$ cat config.mk
export PLATFORM = ihp-sg13g2
export DESIGN_NAME = id_ex_stage
export DESIGN_NICKNAME = d
export VERILOG_FILES = /design/src/rtl/riscv_pkg.sv /design/src/rtl/alu_ctrl_decode.sv /design/src/rtl/id_ex_stage.sv
export SDC_FILE = /design/constraint.sdc
export NUM_CORES = 1
export LEC_CHECK = 0
export BUFFER_PORTS_ARGS = -buffer_cell sg13g2_buf_2
export CAP_MARGIN = 20
export CORE_UTILIZATION = 45
export CTS_BUF_LIST = sg13g2_buf_8
export DETAILED_ROUTE_END_ITERATION = 7
export PLACE_DENSITY = 0.82
export SETUP_SLACK_MARGIN = 0.2
export SLEW_MARGIN = 20
export SYNTH_ARGS = -nofsm -noshare
export SYNTH_HDL_FRONTEND = slang
export SYNTH_SLANG_ARGS = --single-unit
$ cat constraint.sdc
create_clock -name clk -period 1.2 [get_ports clk]
set_input_delay 0.12 -clock clk [delete_from_list [all_inputs] [get_ports clk]]
set_output_delay 0.12 -clock clk [all_outputs]
set_load 0.02 [all_outputs]
$ cat src/rtl/riscv_pkg.sv
// Shared encodings for the ID/EX stage: ALU control codes, alu_op codes,
// funct3 values of interest and the branch-sequencing FSM states.
package riscv_pkg;
   localparam logic [3:0] ALU_AND  = 4'b0000;
   localparam logic [3:0] ALU_OR   = 4'b0001;
   localparam logic [3:0] ALU_ADD  = 4'b0010;
   localparam logic [3:0] ALU_SUB  = 4'b0110;
   localparam logic [3:0] ALU_PASS = 4'b1111;

   localparam logic [1:0] ALUOP_ADD   = 2'b00;
   localparam logic [1:0] ALUOP_SUB   = 2'b01;
   localparam logic [1:0] ALUOP_FUNCT = 2'b10;
   localparam logic [1:0] ALUOP_PASS  = 2'b11;

   localparam logic [2:0] F3_ADDSUB = 3'b000;
   localparam logic [2:0] F3_OR     = 3'b110;
   localparam logic [2:0] F3_AND    = 3'b111;
   localparam logic [2:0] F3_BEQ    = 3'b000;
   localparam logic [2:0] F3_BNE    = 3'b001;

   typedef enum logic [1:0] {
      ST_RUN        = 2'd0,
      ST_BR_EXEC    = 2'd1,
      ST_BR_RESOLVE = 2'd2
   } state_t;
endpackage

$ cat src/rtl/alu_ctrl_decode.sv
// Combinational ALU control decode from alu_op/funct3/funct7_5.
// Branches always compare by subtraction so the ALU Zero flag is meaningful.
module alu_ctrl_decode
   import riscv_pkg::*;
(
   input  logic [1:0] i_alu_op,
   input  logic [2:0] i_funct3,
   input  logic       i_funct7_5,
   input  logic       i_is_branch,
   output logic [3:0] o_alu_ctrl
);
   always_comb begin
      o_alu_ctrl = ALU_PASS;
      if (i_is_branch) begin
         o_alu_ctrl = ALU_SUB;
      end else begin
         case (i_alu_op)
            ALUOP_ADD:   o_alu_ctrl = ALU_ADD;
            ALUOP_SUB:   o_alu_ctrl = ALU_SUB;
            ALUOP_FUNCT: begin
               case (i_funct3)
                  F3_ADDSUB: o_alu_ctrl = i_funct7_5 ? ALU_SUB : ALU_ADD;
                  F3_AND:    o_alu_ctrl = ALU_AND;
                  F3_OR:     o_alu_ctrl = ALU_OR;
                  default:   o_alu_ctrl = ALU_PASS;
               endcase
            end
            default:     o_alu_ctrl = ALU_PASS;
         endcase
      end
   end
endmodule

$ cat src/rtl/id_ex_stage.sv
// ID/EX pipeline register with branch sequencing: a branch blocks new input
// for two cycles so the ALU Zero flag (one cycle behind its inputs) can resolve it.
module id_ex_stage
   import riscv_pkg::*;
(
   input  logic        clk,
   input  logic        rst,
   input  logic        in_valid,
   input  logic [31:0] rs1_data,
   input  logic [31:0] rs2_data,
   input  logic [31:0] imm,
   input  logic [1:0]  alu_op,
   input  logic [2:0]  funct3,
   input  logic        funct7_5,
   input  logic        alu_src,
   input  logic        is_branch,
   input  logic [4:0]  rd,
   input  logic        reg_write,
   input  logic        stall,
   input  logic        flush,
   input  logic        Zero,
   output logic        in_ready,
   output logic [31:0] A,
   output logic [31:0] B,
   output logic [3:0]  ALU_control,
   output logic        out_valid,
   output logic [4:0]  out_rd,
   output logic        out_reg_write,
   output logic        branch_valid,
   output logic        branch_taken
);
   state_t      r_state;
   logic [31:0] r_a, r_b;
   logic [3:0]  r_ctrl;
   logic [4:0]  r_rd;
   logic        r_valid, r_reg_write, r_br_valid, r_br_taken;
   logic [2:0]  r_br_f3;

   logic        w_accept;
   logic        w_taken;
   logic [3:0]  w_ctrl;

   alu_ctrl_decode u_dec (
      .i_alu_op    (alu_op),
      .i_funct3    (funct3),
      .i_funct7_5  (funct7_5),
      .i_is_branch (is_branch),
      .o_alu_ctrl  (w_ctrl)
   );

   assign in_ready = (r_state == ST_RUN);
   assign w_accept = in_valid & in_ready & ~stall & ~flush;
   // Only beq/bne can be taken; any other funct3 tagged as a branch falls through.
   assign w_taken  = (r_br_f3 == F3_BEQ) ? Zero :
                     (r_br_f3 == F3_BNE) ? ~Zero : 1'b0;

   always_ff @(posedge clk) begin
      if (rst) begin
         r_state     <= ST_RUN;
         r_a         <= '0;
         r_b         <= '0;
         r_ctrl      <= ALU_AND;
         r_rd        <= '0;
         r_valid     <= 1'b0;
         r_reg_write <= 1'b0;
         r_br_valid  <= 1'b0;
         r_br_taken  <= 1'b0;
         r_br_f3     <= '0;
      end else if (flush) begin
         r_state     <= ST_RUN;
         r_valid     <= 1'b0;
         r_reg_write <= 1'b0;
         r_br_valid  <= 1'b0;
         r_br_taken  <= 1'b0;
      end else if (!stall) begin
         r_valid     <= w_accept;
         r_reg_write <= w_accept & reg_write & ~is_branch;
         r_br_valid  <= 1'b0;
         r_br_taken  <= 1'b0;
         if (w_accept) begin
            r_a    <= rs1_data;
            r_b    <= alu_src ? imm : rs2_data;
            r_ctrl <= w_ctrl;
            r_rd   <= rd;
         end
         case (r_state)
            ST_RUN: begin
               if (w_accept && is_branch) begin
                  r_state <= ST_BR_EXEC;
                  r_br_f3 <= funct3;
               end
            end
            ST_BR_EXEC:    r_state <= ST_BR_RESOLVE;
            ST_BR_RESOLVE: begin
               r_state    <= ST_RUN;
               r_br_valid <= 1'b1;
               r_br_taken <= w_taken;
            end
            default:       r_state <= ST_RUN;
         endcase
      end
   end

   assign A             = r_a;
   assign B             = r_b;
   assign ALU_control   = r_ctrl;
   assign out_valid     = r_valid;
   assign out_rd        = r_rd;
   assign out_reg_write = r_reg_write;
   assign branch_valid  = r_br_valid;
   assign branch_taken  = r_br_taken;
endmodule

==> results_dict.tcl, run 1 <==
set metrics [dict create \
    synth_most_common_cell "dfrbpq_1" \
    seq_area_frac_synth_pct 55.3 \
    wl_per_cell_um 23.6 \
    setup_viol 0 \
    power_leakage_nw 398 \
    reg2reg_depth 6 \
    finish.net_count 846 \
    ys_top_cells_by_count "dfrbpq_1, nand2_1, nor2_1" \
    die_x_um 162 \
    power_frac_seq_pct 61.3 \
    holdBufCountCts 0 \
    hold_path_startpoint "rs1_data[8]" \
    swShare_pct 17.4 \
    grt_pass1_vias 3782 \
    post-route-util_pct 66.2 \
    slew_violations 0 \
    tap_cells 0 \
    synthCells 411 \
    drtIter0Drc 174 \
    critical_path_buf_inv_count 2 \
    fmax_ghz 1.03 \
    clock_path_buffers 2 \
    ys.warnings.count 1 \
    place.port_buffers 193 \
    place.detailed.hpwl_um 14200 \
    initial_utilization_pct 46.0 \
    dr.pass1.iters 6 \
    cp_data_arrival_time_ns 1.06 \
    clk_latency_ns 0.22 \
    grt_overflow 0 \
    rows 33 \
    avgSynthCellArea_um2 17.7 \
    routed_wl_um 17500 \
    ir_drop_mv 13.7 \
    cpMaxStageDelayCell "and3_2" \
    ios 194 \
    hold_class "in2reg" \
    placedInstanceArea_mm2 0.00951 \
    fp.dieH_um 162 \
    routed_via_density 4.92 \
    cp_common_cell "buf_8" \
    cp_data_required_time_ns 1.29 \
    finalClockSkew_ns 0.00359 \
    powerDensity_mw_per_mm2 602 \
    antenna_found_initial 0 \
    cap_violations 0 \
    holdPathStages 3 \
    stdcell_area_mm2 0.0105 \
    rrSetupSlack_ns 0.23 \
    layout_setup_ws_ns 0.232 \
    max_slew_margin_pct 91.1 \
    r2r-end "ALU_control[0]" \
    p_int_w 0.00520 \
    reg2reg_from "r_state[1]" \
    ys.flop_type "dfrbpq_1" \
    cts_tree "done" \
    gp_congestion 0.567 \
    synth_area_leaders "dfrbpq_1, mux2_1, nand2_1" \
    worst-slew-pin-transition_ns 0.223 \
    rsz0062_at_grt "true" \
    critical-path-top-delay-family "simple AND/OR/NAND/NOR gates" \
    slowest_delay_ns 0.24 \
    grt_max_degree 17 \
    syn-cell-area_mm2 0.00727 \
    fin_crit_ns 0.968 \
    clkPwrFrac_pct 28.7 \
    drc_errors 0 \
    grt_pass1_wl_um 25500 \
    area_growth_pct 43.9 \
    critPathKind "reg2reg" \
    net-switching-power_w 0.00109 \
    htreeDepth 4 \
    violations "fanout limit" \
    layout-drive-gt1-share_pct 36.5 \
    status "finished with violations" \
    core_area_mm2 0.0158 \
    grt_usage_pct 8.59 \
    pwr-share-comb_pct 10.0 \
    design.die.area_mm2 0.0263 \
    diodes 0 \
    root_buffer "buf_8" \
    drv_fanout 1 \
    cts_sinks 82 \
    ant_nets 0 \
    cp-end-kind "flop" \
    dp_worst_setup_slack_ns 0.0810 \
    vias 3648 \
    path_clk_slew_ns 0.03 \
    fin_setup_tns_ns 0 \
    synth_top_cell_area_share_pct 55.3 \
    min_to "A[8]" \
    ys_ff_latch 82 \
    cp_max_fo 5 \
    path_cells "nor2_2, and3_2, buf_8, buf_8, nand3_1, a21oi_1" \
    numCtsBuffers 17 \
    yosys.area.top_type "dfrbpq_1" \
    fillers 820 \
    finalCritPeriodShare_pct 80.7 \
    hold_viol 0 \
    start_kind "flop" \
    synth_cell_types 25 \
]
==> worst reg2reg max path, stage by stage, from the launching register on <==
cell      delay (ns)
dfrbpq_2        0.20
nor2_2          0.07
and3_2          0.24
buf_8           0.12
buf_8           0.07
nand3_1         0.06
a21oi_1         0.09
==> cells in the final DEF, fill, tap and decap left out, drive strengths merged <==
| master | n |
|---|---|
| nand2 | 84 |
| tiehi | 82 |
| dfrbpq | 82 |
| and2 | 1 |
| nor4 | 2 |
| a22oi | 1 |
| nand2b | 2 |
| nor2b | 2 |
| buf | 268 |
| nand4 | 1 |
| nand3 | 8 |
| or2 | 1 |
| nor3 | 39 |
| xor2 | 1 |
| mux2 | 32 |
| and3 | 1 |
| nor2 | 70 |
| a21oi | 48 |
| inv | 17 |
==> metal layers <==
layer   routed length [um]  vias up  track usage, %
Metal1                   -     1992               -
Metal2               10700     1600            23.7
Metal3                6650       54            12.0
Metal4                 155        2               0
Metal5                   7        -               0
==> how the worst max path moves through the flow <==
stage	startpoint	end	slack, ns	cells after the start
after floorplan	r_state[0]	A[10]	0.25	7
after global placement	stall	B[27]	0.17	7
after detailed placement	r_state[1]	B[18]	0.08	6
after CTS	r_state[0]	A[4]	0.19	6
after global routing	r_state[0]	ALU_control[2]	0.17	6
final	r_state[1]	ALU_control[0]	0.23	6
==> timing repair <==
item	in CTS	in global routing
pin swaps	3	28
setup buffers	3	9
resized for setup	13	50
endpoints found under the setup margin	57	71
==> registers in the layout, summed over array words and instances, names as in the netlist <==
signal and cells:
ALU_control 4, out_valid 1, B 32, r_state 2, out_rd 5, branch_taken 1, branch_valid 1, out_reg_write 1
A 32, r_br_f3 3
==> layout make-up <==
class / instances / area (um^2) / area share (%)
Sequential cell: 82 / 4020 / 38.4
Inverter: 3 / 16.3 / 0.156
Multi-Input combinational cell: 293 / 2840 / 27.2
Timing Repair Buffer: 251 / 2510 / 24.0
Clock buffer: 17 / 401 / 3.83
Tie cell: 82 / 595 / 5.69
Clock inverter: 14 / 76.2 / 0.728
==> power by group through the flow <==
stage	clock, W	combinational, W	sequential [W]
CTS	0.00185	0.000575	0.00386
finish	0.00181	0.000629	0.00386
global route	0.00197	0.000684	0.00386
global placement	0	0.000551	0.00389
detailed placement	0	0.000565	0.00389
floorplan	0	0.000271	0.00394
==> per-stage QoR <==
| stage | hold slack, ns | power [W] | cells |
|---|---|---|---|
| finish | 0.0635 | 0.00630 | 742 |
| global route | 0.0417 | 0.00652 | 742 |
| CTS | 0.0531 | 0.00628 | 733 |
| detailed placement | 0.291 | 0.00446 | 699 |
| global placement | 0.284 | 0.00444 | 699 |
| floorplan | 0.219 | 0.00421 | 492 |
==> kinds of logic after synthesis <==
family	count (synthesis)	synth area share (%)
simple gates	211	23.2
flops	82	55.3
compound gates	49	6.14
buf+inv	35	7.11
mux	32	7.99
xor+xnor	1	0.200
other cells	1	0.0998
No activity file was read; power rests on OpenSTA's default activity.
==> inputs of run 2 (changes only) <==
Clock period 1.2 ns to 1 ns, I/O delays scaled along.
==> run 2 against run 1 <==
  * Wire length increased by 18%
  * Sequential power increased by 20%
  * Via count increased by 7.4%
  * Largest cell class unchanged
  * First-iteration DRC count increased by 16%
  * Critical path depth increased by 1
  * The flow still finishes with violations (fanout limit)
  * Non-clock buffer count increased by 13
  * Maximum frequency decreased by 0.79%
  * Die area unchanged
  * Register-to-register slack got worse by 0.21 ns
  * Sequential share of layout area decreased by 4.3 points
==> results_dict.tcl, run 2 (synthesized netlist as in run 1, its figures left out) <==
set metrics [dict create \
    htreeDepth 4 \
    hold_path_startpoint "rs1_data[6]" \
    antenna_found_initial 0 \
    path_clk_slew_ns 0.03 \
    numCtsBuffers 17 \
    grt_pass1_vias 3957 \
    r2r-end "A[29]" \
    drtIter0Drc 201 \
    place_inst 703 \
    layout_setup_ws_ns 0.0239 \
    rrSetupSlack_ns 0.02 \
    holdPathStages 3 \
    finalCritPeriodShare_pct 97.6 \
    dr.pass1.iters 4 \
    cp_data_required_time_ns 1.09 \
    cp_max_fo 5 \
    stdcell_area_mm2 0.0118 \
    cts_sinks 82 \
    fp.dieH_um 162 \
    slowest_delay_ns 0.21 \
    swShare_pct 18.4 \
    gp_congestion 0.568 \
    pwr-share-comb_pct 12.4 \
    cp_data_arrival_time_ns 1.07 \
    clock_path_buffers 2 \
    wl_metal3_um 8460 \
    ir_drop_mv 25.0 \
    hold_viol 0 \
    core_area_mm2 0.0158 \
    final_common_cell "buf_2" \
    cp-end-kind "flop" \
    p_int_w 0.00636 \
    grt_pass1_wl_um 28200 \
    grt_usage_pct 9.56 \
    power_frac_seq_pct 59.6 \
    vias 3917 \
    wl_per_cell_um 27.4 \
    start_kind "flop" \
    rows 33 \
    place.detailed.hpwl_um 14600 \
    reg2reg_from "r_state[1]" \
    wl_metal2_um 11700 \
    register_area_mm2 0.00402 \
    clk_latency_ns 0.22 \
    cpMaxStageDelayCell "and3_2" \
    drv_fanout 1 \
    initial_utilization_pct 46.0 \
    power_leakage_nw 362 \
    routed_via_density 5.19 \
    rsz0062_at_grt "true" \
    finish.net_count 859 \
    whs_ns 0.0474 \
    reg2reg_depth 7 \
    setup_viol 0 \
    critPathKind "reg2reg" \
    ant_nets 0 \
    path_cells "nor2_2, and3_2, buf_2, buf_8, buf_8, nand2_2, a21oi_2" \
    fin_cells 755 \
    diodes 0 \
    routed_wl_um 20700 \
    root_buffer "buf_8" \
    max_slew_margin_pct 89.4 \
    cp_common_cell "buf_8" \
    dp_worst_setup_slack_ns -0.0350 \
    clkPwrFrac_pct 28.0 \
    critical-path-top-delay-family "simple AND/OR/NAND/NOR gates" \
    grt_overflow 0 \
    cap_violations 0 \
    violations "fanout limit" \
    status "finished with violations" \
    multi_input_area_mm2 0.00343 \
    fillers 664 \
    finalClockSkew_ns 0.00338 \
    die_x_um 162 \
    hold_class "in2reg" \
    ios 194 \
    drc_errors 0 \
    routed-wl-metal4_um 500 \
    design.die.area_mm2 0.0263 \
    grt_max_degree 17 \
    post-route-util_pct 74.4 \
    net-switching-power_w 0.00144 \
    place.port_buffers 193 \
    fin_crit_ns 0.976 \
    fmax_ghz 1.02 \
    final_cell_mix "buf_2, tiehi, dfrbpq_1" \
    min_to "A[6]" \
    tap_cells 0 \
    slew_violations 0 \
    layout-drive-gt1-share_pct 55.6 \
    cts_tree "done" \
    area_growth_pct 61.9 \
    worst-slew-pin-transition_ns 0.266 \
    critical_path_buf_inv_count 3 \
    powerDensity_mw_per_mm2 662 \
    placedInstanceArea_mm2 0.00973 \
]
[run 2: cell types whose count changed in the layout (fill, tap and decap cells not counted), sizes merged]
cell,previous run,this run
buf,268,281
[run 2: worst min-delay path, cell delays in order]
cell and delay [ns]:
buf_2 0.06, nand2_2 0.03, a21oi_2 0.04
[run 2: area by class of cell]
class	instances	share of cell area, %
tie cells	82	5.06
repair buffers	264	27.4
inverters	3	0.139
clock inverters	14	0.648
flip-flops and latches	82	34.2
multi-input cells	293	29.2
clock buffers	17	3.41
[run 2: worst max-delay path by stage]
stage                           from        endpoint  slack (ns)  cells past startpoint
after detailed placement  r_state[1]           B[12]       -0.04                      6
after global routing      r_state[1]  ALU_control[3]       -0.03                      6
final                     r_state[1]           A[29]        0.02                      7
after CTS                 r_state[0]  ALU_control[0]        0.02                      6
after floorplan           r_state[1]           A[26]        0.08                      7
after global placement         stall            B[4]       -0.03                      7
[run 2: timing repair]
| item | 4_1_cts | 5_1_grt |
|---|---|---|
| resized for setup | 126 | 72 |
| pin swaps | 44 | 46 |
| setup endpoints to repair | 80 | 80 |
| cloned | 0 | 0 |
| hold buffers | 0 | 0 |
| setup buffers | 14 | 7 |
[run 2: power by group through the flow]
| stage | logic, W | registers [W] | clock network, W |
|---|---|---|---|
| floorplan | 0.000335 | 0.00473 | 0 |
| global placement | 0.000693 | 0.00467 | 0 |
| detailed placement | 0.000713 | 0.00467 | 0 |
| CTS | 0.000846 | 0.00464 | 0.00221 |
| global route | 0.00103 | 0.00465 | 0.00236 |
| finish | 0.000968 | 0.00464 | 0.00218 |
[run 2: per-layer routing]
layer,vias to the layer above,global-route usage [%],share of wire [%]
Metal1,2024,-,-
Metal2,1789,25.1,57
Metal3,104,14.4,41
Metal4,0,0,2.4
Metal5,-,0,0
[run 2: through the flow]
stage               setup TNS [ns]  total power [W]
floorplan                        0          0.00506
global placement            -0.192          0.00536
detailed placement          -0.350          0.00539
CTS                              0          0.00769
global route                -0.230          0.00804
finish                           0          0.00779
==> inputs of run 3 (changes only) <==
Settings changed: PLACE_DENSITY 0.82 to 0.8, SYNTH_HIERARCHICAL set to 1.
==> run 3 against run 2 <==
  * The run still ends with fanout limit unresolved
  * Worst setup slack improved by 0.013 ns
  * Wire length decreased by 13%
  * Final cell count is 5.6% higher
  * Register-to-register slack barely moved
  * Sequential share of layout area increased by 0.68 points
  * Die area up 9.2%
  * Critical endpoint is now B[24]
==> results_dict.tcl, run 3 <==
set metrics [dict create \
    status "finished with violations" \
    violations "fanout limit" \
    fp.dieH_um 169 \
    root_buffer "buf_8" \
    synth_compound_area_share_pct 4.57 \
    worst-slew-pin-transition_ns 0.164 \
    ys_ff_latch 82 \
    routed_wl_um 18100 \
    ys.warnings.count 4 \
    finalPower_w 0.00764 \
    place.detailed.hpwl_um 14900 \
    tap_cells 0 \
    cap_violations 0 \
    rrSetupSlack_ns 0.04 \
    cts_sinks 82 \
    finalClockSkew_ns 0.00275 \
    rsz0062_at_grt "true" \
    synth_comb_area_leader "simple AND/OR/NAND/NOR gates" \
    synthCells 453 \
    gp_congestion 0.584 \
    synth_cell_types 28 \
    power_leakage_nw 464 \
    placedInstanceArea_mm2 0.0108 \
    grt_overflow 0 \
    worstSetupEndpoint "B[24]" \
    cp_max_fo 8 \
    grt_pass1_vias 4220 \
    grt_usage_pct 8.51 \
    htreeDepth 4 \
    setup_viol 0 \
    ir_drop_mv 10.3 \
    avgSynthCellArea_um2 17.9 \
    start_kind "flop" \
    synth_most_common_cell "nor2b_1" \
    slew_violations 0 \
    critPathKind "reg2reg" \
    final_common_cell "buf_2" \
    ys.flop_type "dfrbpq_1" \
    antenna_found_initial 0 \
    finish.net_count 901 \
    grt_pass1_wl_um 27700 \
    reg2reg_depth 6 \
    hold_class "in2reg" \
    cp_data_required_time_ns 1.10 \
    drtIter0Drc 168 \
    powerDensity_mw_per_mm2 662 \
    clk_latency_ns 0.22 \
    cp-end-kind "flop" \
    fmax_ghz 1.04 \
    wl_per_cell_um 22.6 \
    synthXorXnorAreaFrac_pct 0.179 \
    path_clk_slew_ns 0.03 \
    hold_viol 0 \
    reg2reg_from "r_state[1]" \
    die_x_um 169 \
    area_growth_pct 41.8 \
    ios 194 \
    drv_fanout 1 \
    cp_data_arrival_time_ns 1.07 \
    initial_utilization_pct 45.9 \
    yosys.area.top_type "dfrbpq_1" \
    vias 3865 \
    grt_max_degree 17 \
    ant_nets 0 \
    drc_errors 0 \
    design.die.area_mm2 0.0287 \
    rows 35 \
    numCtsBuffers 17 \
    max_slew_margin_pct 93.5 \
    fin_crit_ns 0.964 \
    clock_path_buffers 2 \
    syn-cell-area_mm2 0.00813 \
    dr.pass1.iters 4 \
    core_area_mm2 0.0177 \
    cts_tree "done" \
    seq_area_frac_synth_pct 49.4 \
    stdcell_area_mm2 0.0115 \
    synth_area_leaders "dfrbpq_1, mux2_1, nor2b_1" \
    routed_via_density 4.85 \
    holdPathStages 4 \
    ys_top_cells_by_count "nor2b_1, dfrbpq_1, mux2_1" \
    cp-startpoint "r_state[1]" \
    place.port_buffers 193 \
    r2r-end "B[24]" \
    final_cell_mix "buf_2, nor2b_1, dfrbpq_1, tiehi, mux2_1" \
    finalCritPeriodShare_pct 96.4 \
    synth_top_cell_area_share_pct 49.4 \
    synth_mux_area_share_pct 17.0 \
    diodes 0 \
    layout-drive-gt1-share_pct 30.7 \
    holdBufCountCts 0 \
    synthSimpleGateAreaFrac_pct 23.7 \
]
-- run 3: final cells by class --
cell class | count | area (um^2)
multi-input cells | 335 | 3700
inverters | 1 | 5.44
repair buffers | 266 | 2740
tie cells | 82 | 595
flip-flops and latches | 82 | 4020
clock inverters | 14 | 76.2
clock buffers | 17 | 401
fillers | 910 | 6190
-- run 3: how the worst min path moves through the flow --
stage                             from  slack (ns)            end
after floorplan                  flush        0.25     r_state[0]
after global placement    branch_taken        0.28   branch_taken
after detailed placement  branch_taken        0.29   branch_taken
after CTS                    reg_write        0.12  out_reg_write
after global routing             rd[0]        0.12      out_rd[0]
final                             Zero        0.13   branch_taken
-- run 3: power breakdown --
| group | total, W | internal [W] | switching, W |
|---|---|---|---|
| Combinational | 0.000856 | 0.000484 | 0.000372 |
| Sequential | 0.00460 | 0.00457 | 0.0000314 |
| Clock | 0.00218 | 0.00128 | 0.000902 |
-- run 3: cells by family (layout without fill, tap and decap cells) --
group,count (synthesis),after routing
AO/OA/AOI/OAI,41,41
flip-flops,82,82
other,1,82
AND/OR/NAND/NOR,217,217
XOR/XNOR,1,1
buffers and inverters,35,298
multiplexers,76,76
-- run 3: metal layers --
metal   track usage [%]  wire length, um  share of wire, %
Metal5                0                0                 0
Metal4                0              263               1.5
Metal3             13.9             8160                45
Metal2             20.9             9630                53
-- run 3: through the flow --
stage	TNS (ns)	utilization, %	setup WS [ns]	std cells	hold slack (ns)
final	0	65.1	0.0364	797	0.126
after global routing	-0.142	65.1	-0.0251	797	0.118
after CTS	0	64.7	0.0273	795	0.115
after detailed placement	-0.0271	60.9	-0.0148	761	0.287
after global placement	0	60.9	0.0166	760	0.281
after floorplan	0	-	0.0121	534	0.250
-- run 3: critical path: stages (launching register included) --
cell and delay [ns]:
dfrbpq_1 0.17, or2_1 0.13, inv_1 0.06, nand3b_1 0.12, buf_8 0.13, buf_8 0.09, mux2_1 0.14
-- run 3: repair_timing --
action,in CTS,in global routing
pin swaps,1,0
setup buffers,3,2
setup endpoints to repair,77,79
resized for setup,17,6
